--- src/rtl/balance_arbiter.sv ---
// Round-robin arbiter granting three terminals exclusive access to one shared
// 64-bit account balance (deposit with saturation, withdrawal with funds check).
module balance_arbiter #(
  parameter logic [63:0] INIT_BALANCE = 64'd4500,
  parameter int          N_REQ        = 3
) (
  input  logic             clk,
  input  logic             rst,
  input  logic [N_REQ-1:0] req,
  input  logic [N_REQ-1:0] tipo_trans,
  input  logic [31:0]      monto_0,
  input  logic [31:0]      monto_1,
  input  logic [31:0]      monto_2,
  output logic [N_REQ-1:0] grant,
  output logic [N_REQ-1:0] done,
  output logic             fondos_insuficientes,
  output logic [63:0]      balance,
  output logic             busy
);

  typedef enum logic [1:0] {IDLE, GRANT, RESP} state_t;

  state_t           state, state_n;
  logic [N_REQ-1:0] grant_n, done_n;
  logic             fondos_n, busy_n;
  logic [63:0]      balance_n;
  logic [1:0]       winner, winner_n;
  logic [1:0]       last_winner, last_winner_n;
  logic [1:0]       pick;
  logic             latch;
  logic             op_tipo;
  logic [31:0]      op_monto;
  logic [31:0]      monto_pick;

  function automatic logic [63:0] sat_add(input logic [63:0] bal, input logic [31:0] amt);
    logic [64:0] sum;
    sum = {1'b0, bal} + {33'd0, amt};
    return sum[64] ? {64{1'b1}} : sum[63:0];
  endfunction

  // Nearest requester after last_winner wins; scanning farthest-first lets the
  // closest candidate overwrite the others.
  function automatic logic [1:0] rr_pick(input logic [N_REQ-1:0] r, input logic [1:0] last);
    logic [1:0] p;
    int         c;
    p = last;
    for (int k = N_REQ; k >= 1; k--) begin
      c = (int'(last) + k) % N_REQ;
      if (r[c]) p = 2'(c);
    end
    return p;
  endfunction

  function automatic logic [N_REQ-1:0] onehot(input logic [1:0] idx);
    return N_REQ'(1) << idx;
  endfunction

  always_comb begin
    case (pick)
      2'd0:    monto_pick = monto_0;
      2'd1:    monto_pick = monto_1;
      default: monto_pick = monto_2;
    endcase
  end

  always_comb begin
    pick          = rr_pick(req, last_winner);
    state_n       = state;
    grant_n       = grant;
    done_n        = done;
    fondos_n      = fondos_insuficientes;
    balance_n     = balance;
    winner_n      = winner;
    last_winner_n = last_winner;
    latch         = 1'b0;
    case (state)
      IDLE: begin
        grant_n  = '0;
        done_n   = '0;
        fondos_n = 1'b0;
        if (|req) begin
          state_n       = GRANT;
          grant_n       = onehot(pick);
          winner_n      = pick;
          last_winner_n = pick;
          latch         = 1'b1;
        end
      end
      GRANT: begin
        state_n = RESP;
        done_n  = onehot(winner);
        if (!op_tipo) begin
          balance_n = sat_add(balance, op_monto);
          fondos_n  = 1'b0;
        end else if ({32'd0, op_monto} > balance) begin
          fondos_n  = 1'b1;
        end else begin
          balance_n = balance - {32'd0, op_monto};
          fondos_n  = 1'b0;
        end
      end
      RESP: begin
        if (!req[winner]) begin
          state_n  = IDLE;
          grant_n  = '0;
          done_n   = '0;
          fondos_n = 1'b0;
        end
      end
      default: state_n = IDLE;
    endcase
    busy_n = (state_n != IDLE);
  end

  always_ff @(posedge clk or negedge rst) begin
    if (!rst) begin
      state                <= IDLE;
      grant                <= '0;
      done                 <= '0;
      fondos_insuficientes <= 1'b0;
      balance              <= INIT_BALANCE;
      busy                 <= 1'b0;
      winner               <= 2'd0;
      last_winner          <= 2'd2;
    end else begin
      state                <= state_n;
      grant                <= grant_n;
      done                 <= done_n;
      fondos_insuficientes <= fondos_n;
      balance              <= balance_n;
      busy                 <= busy_n;
      winner               <= winner_n;
      last_winner          <= last_winner_n;
    end
  end

  // Operand capture: frozen at the grant edge so later input changes are ignored.
  always_ff @(posedge clk) begin
    if (latch) begin
      op_tipo  <= tipo_trans[pick];
      op_monto <= monto_pick;
    end
  end

endmodule

--- config.mk ---
export PLATFORM = ihp-sg13g2
export DESIGN_NAME = balance_arbiter
export DESIGN_NICKNAME = d
export VERILOG_FILES = /design/src/rtl/balance_arbiter.sv
export SDC_FILE = /design/constraint.sdc
export NUM_CORES = 1
export LEC_CHECK = 0
export BUFFER_PORTS_ARGS = -buffer_cell sg13g2_buf_2
export CAP_MARGIN = 20
export CORE_MARGIN = 20
export CORE_UTILIZATION = 55
export DETAILED_ROUTE_END_ITERATION = 7
export PLACE_DENSITY = 0.87
export SYNTH_ARGS = -nofsm -noshare
export SYNTH_HDL_FRONTEND = slang
export SYNTH_SLANG_ARGS = --single-unit
--- constraint.sdc ---
create_clock -name clk -period 2 [get_ports clk]
set_clock_uncertainty 0.1 [all_clocks]
set_input_delay 0.4 -clock clk [delete_from_list [all_inputs] [get_ports clk]]
set_output_delay 0.4 -clock clk [all_outputs]
set_load 0.02 [all_outputs]
==> results of run 1 <==
flip-flops by register name, summed over array words and instances (netlist names):
signal / cells
state: 2
busy: 1
done: 3
fondos_insuficientes: 1
balance: 64
last_winner: 1
grant: 3
op_tipo: 1
op_monto: 32
winner: 2
worst min-delay path, cell delays in order, from the launching register on:
cell,delay (ps)
dfrbpq_1,180
nand2_1,40
o21ai_1,40
power groups by stage:
stage          Combinational, mW  Clock (mW)  Sequential, mW
2_1_floorplan               8.77           0            4.85
3_3_place_gp                12.0           0            4.90
3_5_place_dp                12.5           0            4.95
4_1_cts                     13.3        1.99            4.95
5_1_grt                     16.3        2.11            5.13
6_report                    15.3        2.01            5.08
path summary, 6_finish.rpt:
| kind | slack [ps] | cells past startpoint | to | start |
|---|---|---|---|---|
| max | -430 | 13 | balance[32]$_DFFE_PN0P_ | op_monto[5]$_DFFE_PP_ |
| min | 190 | 2 | grant[2]$_DFFE_PN0P_ | grant[2]$_DFFE_PN0P_ |
| max reg2reg | -430 | 13 | balance[32]$_DFFE_PN0P_ | op_monto[5]$_DFFE_PP_ |
| min reg2reg | 190 | 2 | grant[2]$_DFFE_PN0P_ | grant[2]$_DFFE_PN0P_ |
| max in group asynchronous | 1020 | 3 | balance[55]$_DFFE_PN0P_ | rst |
| min in group asynchronous | 270 | 1 | balance[31]$_DFFE_PN0P_ | rst |
cells in the mapped netlist (42+ instances only):
cell type	count
inv_1	83
nand3_1	82
a21oi_1	110
and2_1	46
a221oi_1	49
buf_1	96
a21o_1	52
nand2_1	171
dfrbpq_1	110
o21ai_1	226
buf_2	73
nor2_1	131
a22oi_1	42
nor3_1	55
nand2b_1	75
logic make-up after synthesis:
| kind of cell | count (synthesis) | synth area share (%) |
|---|---|---|
| flip-flops | 110 | 26.1 |
| buffers and inverters | 301 | 12.9 |
| XOR/XNOR | 55 | 3.87 |
| other | 1 | 0.0352 |
| multiplexers | 9 | 0.792 |
| AND/OR/NAND/NOR | 748 | 32.5 |
| AO/OA/AOI/OAI | 481 | 23.8 |
final cells by class:
class	count	area (µm²)	share of cell area [%]
clock buffer	30	844	3.10
clock inverter	2	10.9	0.0400
inverter	85	472	1.74
multi-input combinational	1293	13000	47.8
sequential	110	5460	20.1
tie	33	240	0.881
timing repair buffer	772	7170	26.4
placed cells by master (no fill, tap or decap), types with 44 or more instances in the layout:
cell      instances
nor2_1          113
nand3_1          82
dfrbpq_1         71
o21ai_1         226
a221oi_1         49
buf_2           238
inv_1            84
nand2_1         166
buf_8            49
a21oi_1          82
a21o_1           49
nand2b_1         75
buf_1           485
nor3_1           44
per-layer routing:
metal   up-vias  track usage [%]  routed length (µm)  part of all wire [%]
Metal5        -          0.00633                 564                  0.81
Metal4      107             1.73               12700                    18
Metal3     1901             22.7               29000                    41
Metal2     7322             34.4               27700                    40
Metal1     7150                -                   -                     -
repair_timing:
| action | 4_1_cts | 5_1_grt |
|---|---|---|
| setup buffers | 62 | 59 |
| endpoints found under the setup margin | 65 | 65 |
| hold endpoints to repair | 0 | 0 |
| pin swaps | 52 | 122 |
| resized for setup | 92 | 128 |
metrics by stage:
stage          hold WS, ps  utilization [%]
2_1_floorplan          182                -
3_5_place_dp           179             66.7
6_report               188             74.4
5_1_grt                210             74.4
4_1_cts                188             71.1
3_3_place_gp           175             66.7
==> flow_metrics.env, run 1 <==
export IMPL_fin_ws_ps=-428
export IMPL_setup_violations=65
export IMPL_clock_root_buffer="buf_8"
export IMPL_internal_power_mw=12.1
export IMPL_ir_drop_mv=30.3
export IMPL_syn_inst=1705
export IMPL_path_max_fanout=6
export IMPL_hpwlAfterDp_mm=46.8
export IMPL_vias=16480
export IMPL_slowest_delay_ps=280
export IMPL_clock_power_share_pct=9.0
export IMPL_dp_slack_ps=-225
export IMPL_drive_above_1_share_pct=19.7
export IMPL_yosys_register_bits=110
export IMPL_pin_count=176
export IMPL_ys_types=38
export IMPL_clock_fmax_mhz=412
export IMPL_syn_avg_cell_area_um2=12.1
export IMPL_yosysWarningCount=1
export IMPL_seq_area_frac_synth_pct=26.1
export IMPL_fin_crit_ps=2430
export IMPL_end_kind="flip-flop"
export IMPL_switching_power_mw=10.4
export IMPL_yosysTopAreaCell="dfrbpq_1"
export IMPL_worstPathCellList="or2_1 -> a221oi_1 -> nor2_1 -> o21ai_1 -> buf_4 -> a21o_1 -> nand3_1 -> a21o_2 -> buf_8 -> buf_1 -> nor3_1 -> o21ai_1 -> and4_1"
export IMPL_worstMarginPinSlew_ps=344
export IMPL_tns_ps=-18390
export IMPL_area_growth_pct=31.8
export IMPL_finalWirelength_mm=69.9
export IMPL_switching_share_pct=46.2
export IMPL_place_congestion=0.625
export IMPL_p_total_mw=22.4
export IMPL_final_area_um2=27200
export IMPL_clkSinkCount=110
export IMPL_drv_fanout=1
export IMPL_portBuffers=175
export IMPL_cap_violations=0
export IMPL_dr_pass1_iters=5
export IMPL_crit_type="reg -> reg"
export IMPL_crit_required_ps=2100
export IMPL_netlist_top_cells_area="dfrbpq_1 26%, o21ai_1 9.9%, nand2_1 6.0%"
export IMPL_grt_overflow=0
export IMPL_n_antenna_cell=0
export IMPL_stdcell_count=2325
export IMPL_route_detailed_drc=0
export IMPL_slew_viol_final=0
export IMPL_die_w_um=234
export IMPL_netlist_area_leader_share_pct=26.1
export IMPL_slowest_stage="a21o_2"
export IMPL_path_clk_slew_ps=30
export IMPL_cp_start_kind="flip-flop"
export IMPL_p_leak_nw=842
export IMPL_dpl_instance_area_um2=24400
export IMPL_period_share_pct=121
export IMPL_drtIter0Drc=1793
export IMPL_violations="fanout limit, setup timing"
export IMPL_slew_headroom_pct=86.3
export IMPL_grt_use_total_pct=14.4
export IMPL_clock_latency_ps=310
export IMPL_syn_cell_area_um2=20600
export IMPL_grt_pass1_vias=13993
export IMPL_critical_path_arrival_ps=2520
export IMPL_grt_max_degree=17
export IMPL_min_path_type="reg -> reg"
export IMPL_via_per_inst=7.09
export IMPL_die_y_um=234
export IMPL_fin_nets=2416
export IMPL_htree_levels=4
export IMPL_cp_num_buf_inv=3
export IMPL_coreArea_um2=36600
export IMPL_placed_cells=2200
export IMPL_hold_buffers=0
export IMPL_cts_buffers_inserted=17
export IMPL_dieArea_um2=54600
export IMPL_status="complete, but fails checks"
export IMPL_rsz0062_at_grt="yes"
export IMPL_cts_max_path_buffers=2
export IMPL_comb_power_share_pct=68.4
export IMPL_antenna_found_initial=0
export IMPL_wl_per_cell_um=30.1
export IMPL_tapCellCount=0
export IMPL_final_hold_viol_count=0
export IMPL_fill_cells=1442
export IMPL_powerDensity_nw_per_um2=824
export IMPL_ys_flop_type="dfrbpq_1"
export IMPL_critical_path_top_delay_family="compound AO/OA/AOI/OAI gates"
export IMPL_grt_pass1_wl_mm=92.9
export IMPL_std_cell_rows=50
export IMPL_cts_tree="done"
export IMPL_power_share_sequential_pct=22.7
export IMPL_ant_nets=0
export IMPL_cpMostUsedCell="o21ai_1"
export IMPL_initial_core_util_pct=56.4
Note: power is estimated with default switching activity, not from simulation.
==> run 2, diff against run 1 <==
--- a/config.mk
+++ b/config.mk
@@ -13,2 +13,3 @@
 export PLACE_DENSITY = 0.87
+export SETUP_SLACK_MARGIN = 0.2
 export SYNTH_ARGS = -nofsm -noshare
==> constraint.sdc (replaced) <==
create_clock -name clk -period 2 [get_ports clk]
set_clock_uncertainty 0.1 [all_clocks]
set_input_delay 0.3 -clock clk [delete_from_list [all_inputs] [get_ports clk]]
set_output_delay 0.3 -clock clk [all_outputs]
set_load 0.02 [all_outputs]
==> run 2 against run 1 <==
Compared with the run above:
- the run still ends with fanout limit, setup timing unresolved
- sequential power down 1%
- non-clock buffer count is 9 lower
- hold slack got worse by 71 ps
- critical endpoint is now balance[34]$_DFFE_PN0P_
- largest cell class unchanged
- largest power group unchanged
==> flow_metrics.env, run 2 (same netlist as run 1, synthesis figures left out) <==
export IMPL_status="complete, but fails checks"
export IMPL_violations="fanout limit, setup timing"
export IMPL_clkSinkCount=110
export IMPL_grt_pass1_wl_mm=93.2
export IMPL_cts_max_path_buffers=2
export IMPL_metal2_usage_pct=34.8
export IMPL_htree_levels=4
export IMPL_clock_root_buffer="buf_8"
export IMPL_dpl_instance_area_um2=24300
export IMPL_dr_pass1_iters=5
export IMPL_slew_viol_final=0
export IMPL_fin_ws_ps=-352
export IMPL_initial_core_util_pct=56.4
export IMPL_area_growth_pct=29.6
export IMPL_vias=15816
export IMPL_clock_latency_ps=320
export IMPL_slew_headroom_pct=87.3
export IMPL_top_register="balance"
export IMPL_place_congestion=0.623
export IMPL_fin_crit_ps=2350
export IMPL_p_total_mw=21.6
export IMPL_dieArea_um2=54600
export IMPL_fill_cells=1564
export IMPL_via_per_inst=6.83
export IMPL_worstMarginPinSlew_ps=319
export IMPL_slowest_stage="a221oi_1"
export IMPL_p_leak_nw=839
export IMPL_worstPathCellList="buf_8 -> nand2b_1 -> o21ai_1 -> nand3_1 -> a21o_1 -> a21o_1 -> a21o_1 -> buf_1 -> a221oi_1 -> buf_2 -> nor2_2 -> buf_8 -> buf_1 -> buf_2 -> nand3_1 -> and4_1"
export IMPL_die_w_um=234
export IMPL_setup_violations=65
export IMPL_layout_commonest_cell="buf_1"
export IMPL_metal3_length_mm=28.2
export IMPL_cap_violations=0
export IMPL_finalWirelength_mm=65.3
export IMPL_dp_slack_ps=-333
export IMPL_grt_use_total_pct=14.4
export IMPL_cts_buffers_inserted=17
export IMPL_clock_fmax_mhz=425
export IMPL_portBuffers=175
export IMPL_std_cell_rows=50
export IMPL_coreArea_um2=36600
export IMPL_powerDensity_nw_per_um2=808
export IMPL_pin_count=176
export IMPL_slowest_delay_ps=260
export IMPL_final_area_um2=26700
export IMPL_hpwlAfterDp_mm=45.7
export IMPL_path_clk_slew_ps=30
export IMPL_drv_fanout=1
export IMPL_min_path_type="in -> reg"
export IMPL_largest_reg_flops=64
export IMPL_period_share_pct=118
export IMPL_drtIter0Drc=1730
export IMPL_metal4_usage_pct=1.43
export IMPL_ir_drop_mv=26.1
export IMPL_ant_nets=0
export IMPL_wl_per_cell_um=28.2
export IMPL_crit_type="reg -> reg"
export IMPL_n_antenna_cell=0
export IMPL_fin_nets=2407
export IMPL_die_y_um=234
export IMPL_cp_start_kind="flip-flop"
export IMPL_end_kind="flip-flop"
export IMPL_layout_common_cells="479 x buf_1, 245 x buf_2, 226 x o21ai_1"
export IMPL_critical_path_arrival_ps=2440
export IMPL_hold_buffers=0
export IMPL_wl_metal2_mm=27.1
export IMPL_antenna_found_initial=0
export IMPL_grt_max_degree=17
export IMPL_final_util_pct=73.1
export IMPL_path_max_fanout=7
export IMPL_tapCellCount=0
export IMPL_grt_most_used_layer="Metal2"
export IMPL_critical_path_top_delay_family="compound AO/OA/AOI/OAI gates"
export IMPL_wl_metal4_mm=9.73
export IMPL_rsz0062_at_grt="yes"
export IMPL_cpMostUsedCell="a21o_1"
export IMPL_grt_pass1_vias=13974
export IMPL_final_hold_viol_count=0
export IMPL_hold_ws_ps=116
export IMPL_cts_tree="done"
export IMPL_route_detailed_drc=0
export IMPL_crit_required_ps=2090
export IMPL_cp_num_buf_inv=6
export IMPL_grtUsagemetal3_pct=22.7
export IMPL_top_regs="balance x64, op_monto x32"
export IMPL_drive_above_1_share_pct=19.1
export IMPL_grt_overflow=0
run 2: changes by cell type in the layout (fill, tap and decap cells not counted), sizes merged:
cell / change
buf: -9
run 2: cell type report:
type                    count  area (µm²)  area share, %
clock buffers              30         844           3.16
clock inverters             2        10.9         0.0407
inverters                  85         470           1.76
multi-input cells        1293       12900           48.4
flip-flops and latches    110        5450           20.4
tie cells                  33         240          0.896
repair buffers            763        6770           25.3
run 2: repair_timing:
action | 4_1_cts | 5_1_grt
gates resized for setup | 95 | 89
setup buffers | 41 | 38
endpoints found under the setup margin | 65 | 65
pin swaps | 82 | 64
run 2: per-layer routing:
metal   up-vias  part of all wire, %
Metal5        -                 0.48
Metal4       40                   15
Metal3     1586                   43
Metal2     7068                   41
Metal1     7122                    -
run 2: worst paths after layout:
path                                        start                 endpoint  slack (ps)  cells past startpoint
min                                    monto_2[8]    op_monto[8]$_DFFE_PP_         120                      3
max in group asynchronous                     rst   balance[4]$_DFFE_PN1P_        1030                      3
min in group asynchronous                     rst  balance[29]$_DFFE_PN0P_         140                      1
min reg2reg                  grant[2]$_DFFE_PN0P_     grant[2]$_DFFE_PN0P_         200                      2
max                        balance[0]$_DFFE_PN0P_  balance[34]$_DFFE_PN0P_        -350                     16
max reg2reg                balance[0]$_DFFE_PN0P_  balance[34]$_DFFE_PN0P_        -350                     16
run 2: per-stage QoR:
| step | TNS (ps) | std cells |
|---|---|---|
| after CTS | -7390 | 2278 |
| after floorplan | -6560 | 1737 |
| after detailed placement | -16870 | 2205 |
| after global placement | -15030 | 2205 |
| after global routing | -26560 | 2316 |
| final | -18470 | 2316 |
run 2: tightest hold or removal path: cells and delay by family:
kind,cells,cell delay (ps)
compound gates,2,140
buf+inv,1,60
run 2: power by group:
group,total (mW),internal [mW],switching (mW)
Combinational,14.5,6.03,8.52
Sequential,5.03,4.36,0.672
Clock,2.02,1.28,0.742
Total,21.6,11.7,9.93
==> run 3, diff against run 2 <==
PLACE_DENSITY = 0.88   (was 0.87)
==> run 3 against run 2 <==
Compared with the run above:
- critical endpoint is now balance[46]$_DFFE_PN0P_
- die area did not move
- critical path depth is 2 lower
- largest power group unchanged
- the flow still finishes with violations (fanout limit, setup timing)
- sequential share of layout area shrank 0.80 points
- critical path type unchanged
- clock power increased by 2%
- cell count grew 2.1%
- routed wire length grew 18%
- setup slack worse by 190 ps
==> flow_metrics.env, run 3 (same netlist as run 1, synthesis figures left out) <==
export IMPL_std_cell_rows=50
export IMPL_slew_viol_final=0
export IMPL_powerDensity_nw_per_um2=839
export IMPL_worstMarginPinSlew_ps=396
export IMPL_top_register="balance"
export IMPL_vias=17185
export IMPL_rr_worst_depth=14
export IMPL_setup_violations=65
export IMPL_grt_pass1_wl_mm=97.2
export IMPL_slew_headroom_pct=84.2
export IMPL_rsz0062_at_grt="yes"
export IMPL_period_share_pct=127
export IMPL_p_leak_nw=818
export IMPL_cts_buffers_inserted=17
export IMPL_coreArea_um2=36600
export IMPL_rr_endpoint="balance[46]$_DFFE_PN0P_"
export IMPL_grt_pass1_vias=14210
export IMPL_drive_above_1_share_pct=21.1
export IMPL_min_to="op_monto[11]$_DFFE_PP_"
export IMPL_n_antenna_cell=0
export IMPL_dr_pass1_iters=5
export IMPL_tapCellCount=0
export IMPL_dieArea_um2=54600
export IMPL_crit_required_ps=2090
export IMPL_cap_violations=0
export IMPL_layout_commonest_cell="buf_1"
export IMPL_min_path_type="in -> reg"
export IMPL_clock_fmax_mhz=393
export IMPL_timing_rr_start="op_monto[2]$_DFFE_PP_"
export IMPL_slowest_delay_ps=230
export IMPL_die_w_um=234
export IMPL_top_regs="balance x64, op_monto x32"
export IMPL_worstPathCellList="buf_1 -> inv_1 -> nand2_1 -> nand3_1 -> a21o_2 -> a21o_1 -> a21o_1 -> buf_1 -> a221oi_1 -> buf_2 -> o21ai_1 -> o21ai_1 -> a21oi_1 -> or3_1"
export IMPL_wl_per_cell_um=32.5
export IMPL_area_growth_pct=35.1
export IMPL_initial_core_util_pct=56.4
export IMPL_drv_fanout=1
export IMPL_fin_nets=2455
export IMPL_path_max_fanout=4
export IMPL_p_total_mw=23.4
export IMPL_hpwlAfterDp_mm=47.3
export IMPL_end_kind="flip-flop"
export IMPL_largest_reg_flops=64
export IMPL_clkSinkCount=110
export IMPL_critical_path_arrival_ps=2640
export IMPL_grt_max_degree=17
export IMPL_htree_levels=4
export IMPL_ir_drop_mv=19.1
export IMPL_cts_max_path_buffers=2
export IMPL_grt_use_total_pct=15.0
export IMPL_antenna_found_initial=0
export IMPL_layout_common_cells="498 x buf_1, 252 x buf_2, 226 x o21ai_1"
export IMPL_grt_overflow=0
export IMPL_die_y_um=234
export IMPL_worstHoldStart="monto_2[11]"
export IMPL_crit_type="reg -> reg"
export IMPL_via_per_inst=7.27
export IMPL_pin_count=176
export IMPL_cts_tree="done"
export IMPL_slowest_stage="dfrbpq_2"
export IMPL_final_hold_viol_count=0
export IMPL_path_clk_slew_ps=30
export IMPL_clock_latency_ps=320
export IMPL_clock_root_buffer="buf_8"
export IMPL_finalWirelength_mm=76.8
export IMPL_whs_path_depth=3
export IMPL_cp_start_kind="flip-flop"
export IMPL_route_detailed_drc=0
export IMPL_fin_ws_ps=-546
export IMPL_drtIter0Drc=2276
export IMPL_ff2ff_setup_slack_ps=-550
export IMPL_ant_nets=0
export IMPL_status="complete, but fails checks"
export IMPL_placed_cells=2216
export IMPL_fin_crit_ps=2550
export IMPL_violations="fanout limit, setup timing"
export IMPL_stdcell_count=2364
export IMPL_place_congestion=0.624
export IMPL_portBuffers=175
-- run 3: changes by cell type in the layout (fill, tap and decap cells not counted), moves of 6 or more --
cell and change:
buf_16 +14, buf_8 +6, nor3_1 -9, nor3_2 +9
buf_2 +7, buf_1 +19
-- run 3: per-stage QoR --
step / utilization (%) / cell area (µm²) / setup WS [ps] / hold slack, ps / setup TNS, ps
detailed placement: 66.9 / 24500 / -297 / 185 / -12560
floorplan: - / 21200 / -189 / 182 / -6560
global route: 76.2 / 27900 / -637 / 118 / -26690
finish: 76.2 / 27900 / -546 / 131 / -23060
CTS: 71.5 / 26200 / -157 / 115 / -6880
global placement: 66.9 / 24500 / -190 / 176 / -7280
-- run 3: per-layer routing --
layer   GRT usage [%]  wire length (µm)  vias to the layer above
Metal5         0.0823               773                        -
Metal4           2.66             16500                      120
Metal3           22.8             30300                     2253
Metal2           36.3             29200                     7595
Metal1              -                 -                     7217
-- run 3: what timing repair did --
action | in CTS | in global routing
pin swaps | 50 | 152
hold buffers | 0 | 0
endpoints found under the setup margin | 65 | 66
cloned | 0 | 0
setup buffers | 36 | 80
resized for setup | 97 | 173
-- run 3: layout make-up --
class / count / area (µm²)
fill: 1385 / 8690
clock buffer: 30 / 844
sequential: 110 / 5460
timing repair buffer: 811 / 7780
clock inverter: 2 / 10.9
multi-input combinational: 1293 / 13100
inverter: 85 / 470
tie: 33 / 240
-- run 3: power breakdown --
part | internal, mW | switching [mW] | total [mW]
clock network | 1.28 | 0.777 | 2.06
registers | 4.36 | 0.705 | 5.07
logic | 6.74 | 9.51 | 16.2
total | 12.4 | 11.0 | 23.4
-- run 3: worst max path at each step --
| stage | startpoint | to | slack (ps) | cells after the start |
|---|---|---|---|---|
| 4_1_cts | balance[39]$_DFFE_PN0P_ | balance[62]$_DFFE_PN0P_ | -160 | 12 |
| 2_1_floorplan | balance[50]$_DFFE_PN0P_ | balance[31]$_DFFE_PN0P_ | -190 | 15 |
| 6_report | op_monto[2]$_DFFE_PP_ | balance[46]$_DFFE_PN0P_ | -550 | 14 |
| 3_5_place_dp | balance[37]$_DFFE_PN0P_ | balance[55]$_DFFE_PN0P_ | -300 | 12 |
| 5_1_grt | balance[29]$_DFFE_PN0P_ | balance[54]$_DFFE_PN0P_ | -640 | 16 |
| 3_3_place_gp | balance[11]$_DFFE_PN0P_ | balance[23]$_DFFE_PN0P_ | -190 | 13 |
-- run 3: worst max-delay path: cells and delay by family, from the launching register on --
family / cells / cell delay, ps
DFF: 1 / 230
AOI/OAI and AO/OA: 7 / 1260
and+or+nand+nor: 3 / 380
buffers and inverters: 4 / 450
